File: src/rtl/uart_pkg.sv
// uart_pkg: receiver state encodings and counter width helper shared by the UART blocks
package uart_pkg;
  typedef enum logic [2:0] {s_idle, s_start, s_data, s_stop, s_recover} state_t;
  function automatic int cnt_w(input int n);
    return $clog2(n) + 1;
  endfunction
endpackage

File: src/rtl/uart_rx_if.sv
// uart_rx_if: RX FIFO write port plus frame status pulses
interface uart_rx_if #(parameter int P_BIT_CNT = 8);
  logic [P_BIT_CNT-1:0] fifo_wr_data;
  logic fifo_wr_en;
  logic fifo_full;
  logic frame_err;
  logic overrun;
  modport master(output fifo_wr_data, fifo_wr_en, frame_err, overrun, input fifo_full);
  modport slave(input fifo_wr_data, fifo_wr_en, frame_err, overrun, output fifo_full);
endinterface

File: src/rtl/sync_2ff.sv
// sync_2ff: two-flop synchronizer for an asynchronous input with a chosen reset value
module sync_2ff #(parameter logic P_RST_VAL = 1'b1) (
  input  logic i_clk,
  input  logic i_rst,
  input  logic i_d,
  output logic o_q
);
  logic meta;
  always_ff @(posedge i_clk) begin
    if (i_rst) {o_q, meta} <= {P_RST_VAL, P_RST_VAL};
    else {o_q, meta} <= {meta, i_d};
  end
endmodule

File: src/rtl/uart_rx.sv
// uart_rx: oversampling UART receiver feeding the RX FIFO one word per good frame
module uart_rx
  import uart_pkg::*;
#(
  parameter int P_DELAY_CNT = 868,
  parameter int P_BIT_CNT   = 8
) (
  input logic i_clk,
  input logic i_rst,
  input logic i_sig,
  uart_rx_if.master rx
);
  localparam int DW = cnt_w(P_DELAY_CNT);
  localparam int BW = cnt_w(P_BIT_CNT);
  logic s, tick;
  state_t state, state_n;
  logic [DW-1:0] dly, dly_n;
  logic [BW-1:0] bits, bits_n;
  logic [P_BIT_CNT-1:0] sh, sh_n, data, data_n;
  logic wr, wr_n, ferr, ferr_n, ovr, ovr_n;
  sync_2ff #(.P_RST_VAL(1'b1)) u_sync (.i_clk(i_clk), .i_rst(i_rst), .i_d(i_sig), .o_q(s));
  assign tick = dly == DW'(1);
  always_ff @(posedge i_clk) begin
    if (i_rst) begin
      state <= s_idle;
      dly   <= '0;
      bits  <= '0;
      sh    <= '0;
      data  <= '0;
      {wr, ferr, ovr} <= '0;
    end else begin
      state <= state_n;
      dly   <= dly_n;
      bits  <= bits_n;
      sh    <= sh_n;
      data  <= data_n;
      {wr, ferr, ovr} <= {wr_n, ferr_n, ovr_n};
    end
  end
  always_comb begin
    state_n = state;
    dly_n   = (dly > DW'(1)) ? dly - DW'(1) : dly;
    bits_n  = bits;
    sh_n    = sh;
    data_n  = data;
    wr_n    = 1'b0;
    ferr_n  = 1'b0;
    ovr_n   = 1'b0;
    case (state)
      s_idle: if (!s) begin
        dly_n   = DW'(P_DELAY_CNT / 2);
        state_n = s_start;
      end
      s_start: if (tick) begin
        dly_n   = DW'(P_DELAY_CNT);
        bits_n  = BW'(P_BIT_CNT);
        state_n = s ? s_idle : s_data;
      end
      s_data: if (tick) begin
        sh_n    = {s, sh[P_BIT_CNT-1:1]};
        bits_n  = bits - BW'(1);
        dly_n   = DW'(P_DELAY_CNT);
        state_n = (bits == BW'(1)) ? s_stop : s_data;
      end
      s_stop: if (tick) begin
        wr_n    = s & ~rx.fifo_full;
        ovr_n   = s & rx.fifo_full;
        ferr_n  = ~s;
        data_n  = wr_n ? sh : data;
        state_n = s ? s_idle : s_recover;
      end
      s_recover: state_n = s ? s_idle : s_recover;
      default: state_n = s_idle;
    endcase
  end
  assign rx.fifo_wr_data = data;
  assign rx.fifo_wr_en   = wr;
  assign rx.frame_err    = ferr;
  assign rx.overrun      = ovr;
endmodule

File: src/flat_wrapper.sv
// flat-port wrapper written by rule: the top's interface ports become plain ports
module uart_rx_flat import uart_pkg::*;
#(
  parameter int P_DELAY_CNT = 868,
  parameter int P_BIT_CNT   = 8
)
  (i_clk, i_rst, i_sig, rx_fifo_wr_data, rx_fifo_wr_en, rx_frame_err, rx_overrun, rx_fifo_full);
  uart_rx_if #(.P_BIT_CNT(P_BIT_CNT)) rx_i ();
  input logic i_clk;
  input logic i_rst;
  input logic i_sig;
  output wire logic [$bits(rx_i.fifo_wr_data)-1:0] rx_fifo_wr_data;
  output wire logic [$bits(rx_i.fifo_wr_en)-1:0] rx_fifo_wr_en;
  output wire logic [$bits(rx_i.frame_err)-1:0] rx_frame_err;
  output wire logic [$bits(rx_i.overrun)-1:0] rx_overrun;
  input wire logic [$bits(rx_i.fifo_full)-1:0] rx_fifo_full;
  assign rx_fifo_wr_data = rx_i.fifo_wr_data;
  assign rx_fifo_wr_en = rx_i.fifo_wr_en;
  assign rx_frame_err = rx_i.frame_err;
  assign rx_overrun = rx_i.overrun;
  assign rx_i.fifo_full = rx_fifo_full;
  uart_rx #(.P_DELAY_CNT(P_DELAY_CNT), .P_BIT_CNT(P_BIT_CNT)) u_core (.i_clk(i_clk), .i_rst(i_rst), .i_sig(i_sig), .rx(rx_i));
endmodule
File: config.mk
export PLATFORM = asap7
export DESIGN_NAME = uart_rx_flat
export DESIGN_NICKNAME = d
export VERILOG_FILES = /design/src/rtl/uart_pkg.sv /design/src/rtl/uart_rx_if.sv /design/src/rtl/sync_2ff.sv /design/src/rtl/uart_rx.sv /design/src/flat_wrapper.sv
export SDC_FILE = /design/constraint.sdc
export NUM_CORES = 1
export LEC_CHECK = 0
export ABC_AREA = 1
export CAP_MARGIN = 20
export CORE_MARGIN = 1
export CORE_UTILIZATION = 55
export CORNER = BC
export CTS_BUF_LIST = BUFx8_ASAP7_75t_R BUFx16f_ASAP7_75t_R
export DETAILED_ROUTE_END_ITERATION = 8
export DONT_BUFFER_PORTS = 1
export HOLD_SLACK_MARGIN = 2.0
export MAX_ROUTING_LAYER = M5
export PLACE_DENSITY = 0.73
export SYNTH_ARGS = -nofsm -noshare
export SYNTH_HDL_FRONTEND = slang
export SYNTH_SLANG_ARGS = --single-unit
File: constraint.sdc
# times in ps, capacitances in fF
create_clock -name i_clk -period 479 [get_ports i_clk]
set_input_delay 71.85 -clock i_clk [delete_from_list [all_inputs] [get_ports i_clk]]
set_output_delay 71.85 -clock i_clk [all_outputs]
set_load 5 [all_outputs]
==> Yosys cells after proc, flatten, opt, wreduce, memory -nomap -nowiden <==
Cells that the tools add are included.
{ "word_totals": {"in_bits": 4, "out_inout_bits": 11, "regBits": 39, "wordCells": 52} }
{ "op_classes": {"add_sub_neg": 2, "n_eq_ne": 10, "bitwise_logic": 6, "magnitude_cmp": 1, "n_mux": 15, "n_reduce_logical": 8} }
{ "op_table": {"columns": ["cell", "n"], "rows": [
  ["11-bit 2-to-1 mux", 3],
  ["11-bit one-hot mux with 2 select lines", 1],
  ["3-bit 2-to-1 mux", 5],
  ["3-bit one-hot mux with 5 select lines", 1],
  ["11-bit by 1-bit equality test with 1-bit output (second input constant)", 1],
  ["11-bit by 1-bit > comparator with 1-bit output (second input constant)", 1],
  ["11-bit by 1-bit subtractor with 11-bit output (second input constant)", 1],
  ["4-bit 2-to-1 mux", 2],
  ["4-bit one-hot mux with 2 select lines", 1],
  ["3-bit by 2-bit equality test with 1-bit output (second input constant)", 2],
  ["2-bit by 1-bit inequality test with 1-bit output (second input constant)", 3],
  ["3-bit AND reduction", 2],
  ["4-bit by 1-bit equality test with 1-bit output (second input constant)", 1],
  ["1-bit inverter", 4],
  ["4-bit AND reduction", 1],
  ["4-bit by 1-bit subtractor with 4-bit output (second input constant)", 1],
  ["3-bit by 1-bit equality test with 1-bit output (second input constant)", 1],
  ["3-bit equality test (second input constant)", 1],
  ["3-bit logical NOT", 1],
  ["3-bit OR reduction", 1],
  ["1-bit AND", 2],
  ["2-bit 2-to-1 mux", 1],
  ["2-bit inequality test (second input constant)", 1],
  ["2-bit AND reduction", 1],
  ["3 further kinds", 3]
]} }

==> Logic depth before layout (Yosys ltp) <==
Gate-level depths: netlist (run 1).
{ "logic_depth": {"ltp_word": 4, "depth_mapped": 9, "depth_no_buf": 8} }

==> Cells and area by module <==
A second synthesis (run 1) with hierarchy kept.
{ "hier_totals": {"hier_cells": 224, "hier_area_um2": 29.787} }
{ "by_module_without_submodules": {"columns": ["module", "area_each_um2", "cells_each", "seq_area_each_um2", "n_inst"], "rows": [
  ["uart_rx", 28.766, 217, 10.789, 1],
  ["sync_2ff", 1.021, 7, 0.583, 1]
]} }

==> Worst setup path before layout (run 1) <==
Ideal clock, no wire load.
{ "synth_timing": {"kind": "reg-to-reg", "start": "reg u_core.dly[4]", "end": "reg u_core.sh[5]", "stages_incl_launch_ff": 9, "path_slack_ps": 283.2, "synth_period_minus_slack_ps": 195.8, "path_buffers": 1, "t_required_ps": 464.1, "setup_time_ps": 14.9, "t_arrival_ps": 180.9, "cell_sequence": "DFFHQNx1 > NAND2x2 > NOR2x2 > NAND2x2 > NOR2x2 > NAND2x2 > BUFx6f > OAI21x1 > AOI21x1"} }
{ "synth_between": {"elab_chain_len": 2} }
{ "synth_rtl": {"columns": ["element", "line_no", "text"], "rows": [
  ["from (decl)", "uart_rx.sv:17", "logic [DW-1:0] dly, dly_n;"],
  ["from (signal assigned)", "uart_rx.sv:33", "dly <= dly_n;"],
  ["11-bit by 1-bit equality test with 1-bit output", "uart_rx.sv:22", "assign tick = dly == DW'(1);"],
  ["2-bit AND reduction (no line)", null, null],
  ["to (signal assigned)", "uart_rx.sv:35", "sh <= sh_n;"],
  ["to (decl)", "uart_rx.sv:19", "logic [P_BIT_CNT-1:0] sh, sh_n, data, data_n;"]
]} }
Every way passes these cells.
A chain may end at the register's enable or synchronous reset.

==> Final worst setup path (run 1) <==
{ "layout_timing": {"start": "reg u_core.dly[4]", "end": "reg u_core.data[3], in the netlist u_core.rx.fifo_wr_data[3]"} }
{ "layout_between": {"elab_chain_len": 2} }
{ "layout_rtl": {"columns": ["element", "line_no", "text"], "rows": [
  ["11-bit by 1-bit equality test with 1-bit output", "uart_rx.sv:22", null],
  ["3-bit AND reduction (no line)", null, null],
  ["to (signal assigned)", "uart_rx.sv:36", "data <= data_n;"],
  ["to (decl)", "uart_rx.sv:19", null]
]} }
Every way passes these cells.

==> results of run 1 <==
## per-layer routing
layer	track usage (%)	part of all wire (%)	up-vias	wire length [µm]
M6	-	0	0	0
M1	-	-	767	-
M5	2.78	3.2	0	13
M7	-	0	-	0
M3	12.3	48	42	196
M4	2.05	6.1	13	25
M2	14.6	43	903	175
## critical path, cell delays in order (launching register included)
cell	delay (ps)
DFFHQNx1	48
NAND2x2	23
NOR2x2	21
NAND2x2	22
NOR3x1	58
AO21x1	35
AOI21x1	10
## power by group
group          switching (µW)  internal [µW]
sequential               22.4            154
clock                    46.3           77.0
combinational             135           76.1
total                     204            307
## cells in the final DEF, fill, tap and decap left out
master    synthesis  routed
AND2x2            7       7
AND3x1            6       6
AND4x1            3       3
AND4x2            1       1
AO21x1           12      12
AOI21x1          35      35
BUFx16f           0       1
BUFx8             0       6
DFFHQNx1         39      39
INVx1            43      43
INVx5             0       1
NAND2x1          17      17
NAND2x2           3       3
NAND3x1          13      13
NOR2x1           23      23
NOR2x2            2       2
NOR3x1            1       1
OA21x2            3       3
OAI21x1          18      18
OAI22x1           1       1
OR2x2             3       3
XNOR2x2           1       1
XOR2x2            2       2
## metrics by stage
stage	total power [µW]	cell area, µm²	std cells
final	512	32.8	295
after global routing	529	32.8	295
after CTS	514	32.8	295
after detailed placement	392	31.3	287
after global placement	392	31.3	287
after floorplan	379	30.4	239
## cells by family after synthesis
group / Yosys count / synth area share (%)
AND/OR/NAND/NOR: 79 / 27.3
XOR/XNOR: 3 / 1.58
buffers and inverters: 49 / 8.35
flip-flops: 39 / 37.4
AO/OA/AOI/OAI: 69 / 25.3
## area by class of cell
cell class                      instances  area [µm²]
Multi-Input combinational cell        151        16.5
Tap cell                               54        1.57
Fill cell                             312        21.2
Sequential cell                        39        11.4
Clock buffer                            7        1.37
Inverter                               43        1.88
Clock inverter                          1       0.102
## state kept, by name, summed over array words and instances (netlist names)
signal,flops
u_core.u_sync.meta,1
u_core.rx.fifo_wr_data,8
u_core.rx.fifo_wr_en,1
u_core.rx.frame_err,1
u_core.u_sync.o_q,1
u_core.dly,11
u_core.bits,4
u_core.sh,8
u_core.state,3
u_core.rx.overrun,1
## how the worst max path moves through the flow
stage / start / end / slack [ps] / cells past startpoint
5_1_grt: u_core.dly[4] / u_core.rx.fifo_wr_data[2] / 237 / 6
3_5_place_dp: u_core.dly[4] / u_core.rx.fifo_wr_data[3] / 244 / 6
6_report: u_core.dly[4] / u_core.rx.fifo_wr_data[3] / 246 / 6
2_1_floorplan: u_core.dly[4] / u_core.sh[5] / 283 / 8
3_3_place_gp: u_core.dly[4] / u_core.rx.fifo_wr_data[2] / 247 / 6
4_1_cts: u_core.dly[4] / u_core.rx.fifo_wr_data[3] / 247 / 6
==> qor.yml, run 1 <==
run_status:
  outcome: "completed"
synth:
  synth_top_cell_area_share_pct: 37.4
  ys_seq_area_share_pct: 37.4
  synth_warnings: 1
  synthCells: 239
  synth_commonest_cells: "43 x INVx1, 39 x DFFHQNx1, 35 x AOI21x1"
  synth_most_common_cell: "INVx1"
  async_reset_ff_share_pct: 0
  synth_top_area_cell: "DFFHQNx1"
  ys_types: 22
  ys_ff_latch: 39
  synth_ff_type: "DFFHQNx1"
  syn_area_um2: 30.4
  synth.top_cells.by_area: "DFFHQNx1 37%, AOI21x1 13%, OAI21x1 6.9%"
  syn_nets: 243
  syn_area_per_cell_um2: 0.127
sta:
  rsz0062_at_grt: "false"
  hold_viol: 0
  max_slew_margin_pct: 58.3
  slew_viol_final: 0
  tightestPinTransition_ps: 133
  fin_ws_ps: 246
  final-setup-viol-count: 0
  fin_hold_ws_ps: 28.5
  layout_min_cycle_time_ps: 233
  timing.fmax_mhz: 4300
  fin_worst_skew_ps: 2.09
  fin_setup_tns_ps: 0
  timing.final.crit_share_pct: 48.6
placement:
  gp_congestion: 0.508
  port_buffers: 0
  pre_cts_slack_ps: 244
  dp.final_hpwl_um: 313
layout:
  diodes: 0
  syn2layout_area_growth_pct: 7.87
  drive_gt1_share_pct: 12.4
  fin_nets: 244
  fin_util_pct: 60.7
power:
  peakVddDrop_mv: 3.49
  power_density_mw_per_mm2: 15600
  power.leakage_uw: 0.0191
global_routing:
  grt_pass1_vias: 1714
  grt_first_pass_wirelength_um: 741
  grt_use_total_pct: 8.44
  gr-total-overflow: 0
  grt_start_max_net_pins: 21
cts:
  hold_buffers: 0
  cts_buffers: 5
  clk_pin_slew_ps: 13
  cts_buffer_depth: 2
  ctsResizeCount: 0
  cts_tree: "done"
  cts_max_level: 2
  clock_sinks: 39
  insertion_delay_ps: 37
  cts_root_buf: "BUFx8"
  post-cts-setup-buffers: 0
min_path:
  worstHoldPathType: "input port to register"
  hold_start: "i_rst"
  hold_path_depth: 1
  hold_path_end: "u_core.state[1]"
routing:
  num_vias: 1725
  drc: 0
  wl_per_cell_um: 1.39
  dr.pass1.iters: 3
  vias_per_cell: 5.85
  drtAntennaViolNets: 0
  first_iter_violations: 16
  finalWirelength_um: 411
critical_path:
  r2r_cells: 6
  worstSetupEndpointType: "register"
  worstSetupPathType: "register to register"
  reg2reg_from: "u_core.dly[4]"
  crit_required_ps: 507
  timing.rr.end: "u_core.rx.fifo_wr_data[3]"
  worstPathMaxFanout: 19
  rrSetupSlack_ps: 246
  arrival_ps: 261
  crit_path_start_kind: "register"
floorplanning:
  start_util_pct: 56.3
  rows: 27
  fp.coreArea_um2: 53.9
  io_pins: 15
  fp.dieW_um: 9.43
  die_h_um: 9.43
  die_area_um2: 88.9
job:
  cap_viol_max_count: 0
Power figures use the tool's default switching activity.
==> run 2: changes to the inputs <==
--- a/config.mk
+++ b/config.mk
@@ -15,7 +15,7 @@
 export DONT_BUFFER_PORTS = 1
 export HOLD_SLACK_MARGIN = 2.0
 export MAX_ROUTING_LAYER = M5
-export PLACE_DENSITY = 0.73
+export PLACE_DENSITY = 0.76
 export SYNTH_ARGS = -nofsm -noshare
 export SYNTH_HDL_FRONTEND = slang
 export SYNTH_SLANG_ARGS = --single-unit
==> constraint.sdc (replaced) <==
# times in ps, capacitances in fF
create_clock -name i_clk -period 210 [get_ports i_clk]
set_input_delay 31.5 -clock i_clk [delete_from_list [all_inputs] [get_ports i_clk]]
set_output_delay 31.5 -clock i_clk [all_outputs]
set_load 5 [all_outputs]
==> run 2 against run 1 <==
  * Total power increased by 130%
  * Clock power increased by 89%
  * Fmax increased by 18%
  * Count of clock-buffer cells in the layout decreased by 2
  * Routed wire length increased by 7.1%
  * Setup slack got worse by 230 ps
  * First-iteration DRC count increased by 31%
  * Flip-flop and latch count unchanged
  * Sequential power increased by 120%
  * Non-clock buffer count increased by 13
  * Final area increased by 2.6%
  * Global-route usage increased by 0.28 points
  * Largest power group unchanged
  * Highest routed layer unchanged
==> qor.yml, run 2 (synthesis gave the netlist of run 1 again) <==
sta:
  fin_setup_tns_ps: 0
  fin_worst_skew_ps: 2.35
  rsz0062_at_grt: "false"
  layout_min_cycle_time_ps: 197
  timing.fmax_mhz: 5060
  timing.final.crit_share_pct: 94.0
  max_slew_margin_pct: 72.2
  tightestPinTransition_ps: 89.1
  hold_viol: 0
  slew_viol_final: 0
  final-setup-viol-count: 0
layout:
  drive_gt1_share_pct: 16.9
  largest_register_ff_count: 11
  syn2layout_area_growth_pct: 10.7
  top_register: "u_core.dly"
  fin_nets: 257
  nFillCells: 295
  instances_no_fill: 308
  final_common_cell: "INVx1"
  seq_area_um2: 11.4
  final_cell_mix: "43 x INVx1, 39 x DFFHQNx1, 35 x AOI21x1"
  multi_input_area_um2: 16.5
  diodes: 0
routing:
  dr.pass1.iters: 3
  first_iter_violations: 21
  drtAntennaViolNets: 0
  dr_wl_m3_um: 220
  finalWirelength_um: 440
  wl_m2_um: 180
  num_vias: 1858
  vias_per_cell: 6.03
  wl_m4_um: 26
  drc: 0
  wl_per_cell_um: 1.43
floorplanning:
  start_util_pct: 56.3
  die_area_um2: 88.9
  rows: 27
  io_pins: 15
  die_h_um: 9.43
  fp.dieW_um: 9.43
  fp.coreArea_um2: 53.9
critical_path:
  worstSetupPathType: "register to register"
  critical_path_buf_inv_count: 1
  r2r_cells: 7
  rrSetupSlack_ps: 13
  cp_slowest_cell: "DFFHQNx1"
  worstSetupEndpointType: "register"
  crit_end: "u_core.sh[3]"
  timing.rr.end: "u_core.sh[3]"
  cp_cell_sequence: "INVx1, NOR2x1, NAND2x2, NOR2x2, NAND2x2, OAI21x1, AOI21x1"
  cp.depth: 7
  cp-startpoint: "u_core.dly[9]"
  crit_required_ps: 236
  reg2reg_from: "u_core.dly[9]"
  arrival_ps: 223
  cp_slowest_stage_delay_ps: 43
  crit_family: "simple AND/OR/NAND/NOR gates"
  cp_common_cell: "NAND2x2"
  worstPathMaxFanout: 16
  crit_path_start_kind: "register"
power:
  swShare_pct: 42.0
  power_density_mw_per_mm2: 34300
  p_sw_uw: 485
  p_clk_share_pct: 20.1
  p_int_uw: 668
  pwr-share-comb_pct: 46.1
  power_uw: 1150
  power.leakage_uw: 0.0199
  power_frac_seq_pct: 33.8
  peakVddDrop_mv: 8.73
global_routing:
  grt_first_pass_wirelength_um: 766
  grt_pass1_vias: 1818
  gr-total-overflow: 0
  grt_use_total_pct: 8.72
  grt_start_max_net_pins: 20
cts:
  post-cts-setup-buffers: 0
  cts_max_level: 2
  cts_buffer_depth: 2
  clock_sinks: 39
  clk_pin_slew_ps: 14
  cts_buffers: 5
  insertion_delay_ps: 37
  cts_root_buf: "BUFx8"
  cts_tree: "done"
  ctsResizeCount: 0
min_path:
  worstHoldPathType: "input port to register"
placement:
  port_buffers: 0
  dp.cells: 297
  gp_congestion: 0.527
  dp.final_hpwl_um: 341
run_status:
  outcome: "completed"
job:
  cap_viol_max_count: 0
[run 2: cell types whose count changed in the layout (fill, tap and decap cells not counted), sizes merged]
cell and change:
INV +2, BUF +11
[run 2: final cells by class]
| class | instances | share of cell area [%] |
|---|---|---|
| clock buffer | 5 | 2.60 |
| tap | 54 | 4.69 |
| inverter | 43 | 5.60 |
| multi-input combinational | 151 | 49.0 |
| sequential | 39 | 33.8 |
| timing repair buffer | 13 | 3.43 |
| clock inverter | 3 | 0.868 |
[run 2: how the worst min path moves through the flow]
stage,slack [ps],cells past startpoint,to,startpoint
6_report,6,2,u_core.rx.overrun,rx_fifo_full
5_1_grt,5,2,u_core.rx.overrun,rx_fifo_full
4_1_cts,5,2,u_core.rx.overrun,rx_fifo_full
3_5_place_dp,28,1,u_core.state[0],i_rst
3_3_place_gp,28,1,u_core.state[1],i_rst
2_1_floorplan,30,1,u_core.u_sync.o_q,u_core.u_sync.meta
[run 2: worst register-to-register path: cells and delay by family, from the launching register on]
family / cells / stage delay, ps
AOI/OAI and AO/OA: 2 / 30
buffers and inverters: 1 / 16
DFF: 1 / 43
and+or+nand+nor: 4 / 98
[run 2: metal layers]
layer	vias up	share of wire [%]	GRT usage, %
M1	793	-	-
M2	1006	41	14.4
M3	47	50	13.6
M4	12	5.9	1.86
M5	0	3.0	2.63
M6	0	0	-
M7	-	0	-
[run 2: metrics by stage]
stage	worst slack [ps]	cell area [µm²]	utilization, %	hold WS, ps
2_1_floorplan	14.2	30.4	-	30.4
3_3_place_gp	17.8	32.2	59.7	28.1
3_5_place_dp	14.7	32.2	59.7	28.3
4_1_cts	13.5	33.6	62.3	5.33
5_1_grt	5.35	33.6	62.3	5.33
6_report	12.5	33.6	62.3	5.61
[run 2: power groups by stage]
stage	sequential, µW	clock (µW)	combinational, µW
global route	391	242	554
detailed placement	399	0	525
finish	389	232	532
floorplan	406	0	458
global placement	399	0	523
CTS	390	235	532
[run 2: timing repair]
action,CTS,global route
hold buffers,3,0
setup endpoints to repair,0,0
endpoints found under the hold margin,20,0
==> run 3: changes to the inputs <==
--- a/config.mk
+++ b/config.mk
@@ -5,7 +5,6 @@
 export SDC_FILE = /design/constraint.sdc
 export NUM_CORES = 1
 export LEC_CHECK = 0
-export ABC_AREA = 1
 export CAP_MARGIN = 20
 export CORE_MARGIN = 1
 export CORE_UTILIZATION = 55
@@ -16,6 +15,7 @@
 export HOLD_SLACK_MARGIN = 2.0
 export MAX_ROUTING_LAYER = M5
 export PLACE_DENSITY = 0.76
+export SLEW_MARGIN = 20
 export SYNTH_ARGS = -nofsm -noshare
 export SYNTH_HDL_FRONTEND = slang
 export SYNTH_SLANG_ARGS = --single-unit
==> run 3 against run 2 <==
  * Routed wire length decreased by 9.5%
  * Fmax shrank 1.2%
  * Register-to-register slack got worse by 2 ps
  * Largest power group is now registers
  * Critical path type unchanged
  * Clock skew fell by 0.41 ps
  * Synthesized cell count is 17% lower
  * Cell count down 15%
  * Via count down 10%
  * Sequential power is 5.9% lower
==> qor.yml, run 3 <==
synth:
  synth-xor-area-share_pct: 2.48
  synth_ff_type: "DFFHQNx1"
  synthCells: 199
  syn_nets: 203
  ys_ff_latch: 39
  syn_area_per_cell_um2: 0.130
  synth_most_common_cell: "DFFHQNx1"
  synth_top_area_cell: "DFFHQNx1"
  ys_seq_area_share_pct: 43.9
  synth_commonest_cells: "39 x DFFHQNx1, 31 x INVx1, 19 x OA211x2"
  synth_compound_area_share_pct: 20.5
  ys_types: 28
  synth.top_cells.by_area: "DFFHQNx1 44%, OA211x2 8.6%, NAND2x1 6.1%"
  yosys.area_share.adder_pct: 0
  synth_warnings: 1
  synth_top_cell_area_share_pct: 43.9
  synth_simple_gate_area_share_pct: 24.6
  async_reset_ff_share_pct: 0
  synth_comb_area_leader: "simple AND/OR/NAND/NOR gates"
  syn_area_um2: 25.9
layout:
  instances_no_fill: 261
  multi_input_area_um2: 12.3
  final_cell_mix: "39 x DFFHQNx1, 31 x INVx1, 19 x OA211x2"
  seq_area_um2: 11.4
  drive_gt1_share_pct: 34.6
  largest_register_ff_count: 11
  top_register: "u_core.dly"
  syn2layout_area_growth_pct: 12.9
  fin_nets: 214
  nFillCells: 221
  diodes: 0
  final_common_cell: "DFFHQNx1"
routing:
  wl_per_cell_um: 1.52
  first_iter_violations: 3
  drc: 0
  dr.pass1.iters: 2
  num_vias: 1667
  drtAntennaViolNets: 0
  finalWirelength_um: 398
  vias_per_cell: 6.39
global_routing:
  grt_first_pass_wirelength_um: 679
  busiest_layer: "M3"
  grt_start_max_net_pins: 31
  gr-total-overflow: 0
  m3_usage_pct: 14.0
  grt_use_total_pct: 8.83
  use_m4_pct: 3.12
  grt_pass1_vias: 1612
  grt_util_m2_pct: 13.9
min_path:
  hold_path_end: "u_core.state[0]"
  hold_path_depth: 2
  hold_start: "i_rst"
  worstHoldPathType: "input port to register"
job:
  cap_viol_max_count: 0
critical_path:
  arrival_ps: 229
  worstPathMaxFanout: 10
  reg2reg_from: "u_core.dly[8]"
  critical_path_buf_inv_count: 1
  worstSetupPathType: "register to register"
  rrSetupSlack_ps: 10
  crit_path_start_kind: "register"
  crit_family: "simple AND/OR/NAND/NOR gates"
  cp_slowest_stage_delay_ps: 46
  crit_required_ps: 239
  timing.rr.end: "u_core.sh[3]"
  cp_slowest_cell: "DFFHQNx1"
  cp_cell_sequence: "AND4x2, AND4x2, BUFx3, NAND2x1, NAND2x1, OA211x2"
  r2r_cells: 6
  worstSetupEndpointType: "register"
floorplanning:
  io_pins: 15
  die_area_um2: 78.5
  fp.coreArea_um2: 45.9
  rows: 25
  fp.dieW_um: 8.86
  die_h_um: 8.86
  start_util_pct: 56.4
cts:
  cts_max_level: 2
  clock_sinks: 39
  post-cts-setup-buffers: 0
  clk_pin_slew_ps: 13
  insertion_delay_ps: 37
  cts_root_buf: "BUFx8"
  cts_buffer_depth: 2
  cts_buffers: 5
  cts_tree: "done"
sta:
  fin_hold_ws_ps: 3.77
  rsz0062_at_grt: "false"
  slew_viol_final: 0
  final-setup-viol-count: 0
  tightestPinTransition_ps: 138
  timing.final.crit_share_pct: 95.2
  max_slew_margin_pct: 57.0
  hold_viol: 0
  layout_min_cycle_time_ps: 200
  timing.fmax_mhz: 5000
  fin_setup_tns_ps: 0
  fin_worst_skew_ps: 1.95
run_status:
  outcome: "completed"
power:
  power_density_mw_per_mm2: 33900
  swShare_pct: 29.2
  peakVddDrop_mv: 8.21
  p_sw_uw: 289
  p_clk_share_pct: 28.3
  power_frac_seq_pct: 37.0
  power.leakage_uw: 0.0196
  p_int_uw: 702
  pwr-share-comb_pct: 34.8
placement:
  dp.cells: 250
  gp_congestion: 0.513
  port_buffers: 0
  dp.final_hpwl_um: 292
==> run 3: cell type report <==
class | instances | share of cell area, %
multi-input cells | 119 | 42.2
clock inverters | 1 | 0.349
flip-flops and latches | 39 | 38.9
well taps | 50 | 4.99
clock buffers | 7 | 4.69
inverters | 31 | 4.64
repair buffers | 14 | 4.24
==> run 3: worst max-delay path by stage <==
stage	from	to	slack [ps]	depth (start not counted)
final	u_core.dly[8]	u_core.sh[3]	10	6
after global routing	u_core.dly[8]	u_core.sh[0]	5	6
after CTS	u_core.dly[8]	u_core.sh[3]	12	6
after detailed placement	u_core.dly[8]	u_core.sh[3]	8	6
after global placement	u_core.dly[8]	u_core.sh[0]	11	6
after floorplan	u_core.dly[3]	u_core.bits[1]	1	6
==> run 3: metrics by stage <==
| stage | setup WS [ps] | util (%) | area, µm² | total power, µW |
|---|---|---|---|---|
| after floorplan | 1.19 | - | 25.9 | 668 |
| after global placement | 11.4 | 59.9 | 27.5 | 710 |
| after detailed placement | 8.11 | 59.9 | 27.5 | 716 |
| after CTS | 12.2 | 63.6 | 29.2 | 993 |
| after global routing | 4.88 | 63.6 | 29.2 | 1020 |
| final | 10.1 | 63.6 | 29.2 | 991 |
==> run 3: cells by family (layout without fill, tap and decap cells) <==
kind of cell / after synthesis / after routing
compound gates: 48 / 48
xor+xnor: 4 / 4
buf+inv: 41 / 53
flops: 39 / 39
simple gates: 67 / 67
==> run 3: power by group through the flow <==
stage | combinational, µW | sequential [µW] | clock, µW
floorplan | 289 | 379 | 0
finish | 345 | 366 | 280
global placement | 335 | 375 | 0
detailed placement | 340 | 376 | 0
CTS | 344 | 367 | 283
global route | 357 | 368 | 290
==> run 3: repair_timing <==
| action | 4_1_cts | 5_1_grt |
|---|---|---|
| hold buffers | 3 | 0 |
| resized for setup | 0 | 0 |
| hold endpoints to repair | 4 | 0 |
==> run 3: metal layers <==
metal  wire length (µm)  up-vias
M1                    -      696
M2                  156      877
M3                  201       82
M4                   30       12
M5                   10        0
M6                    0        0
M7                    0        -
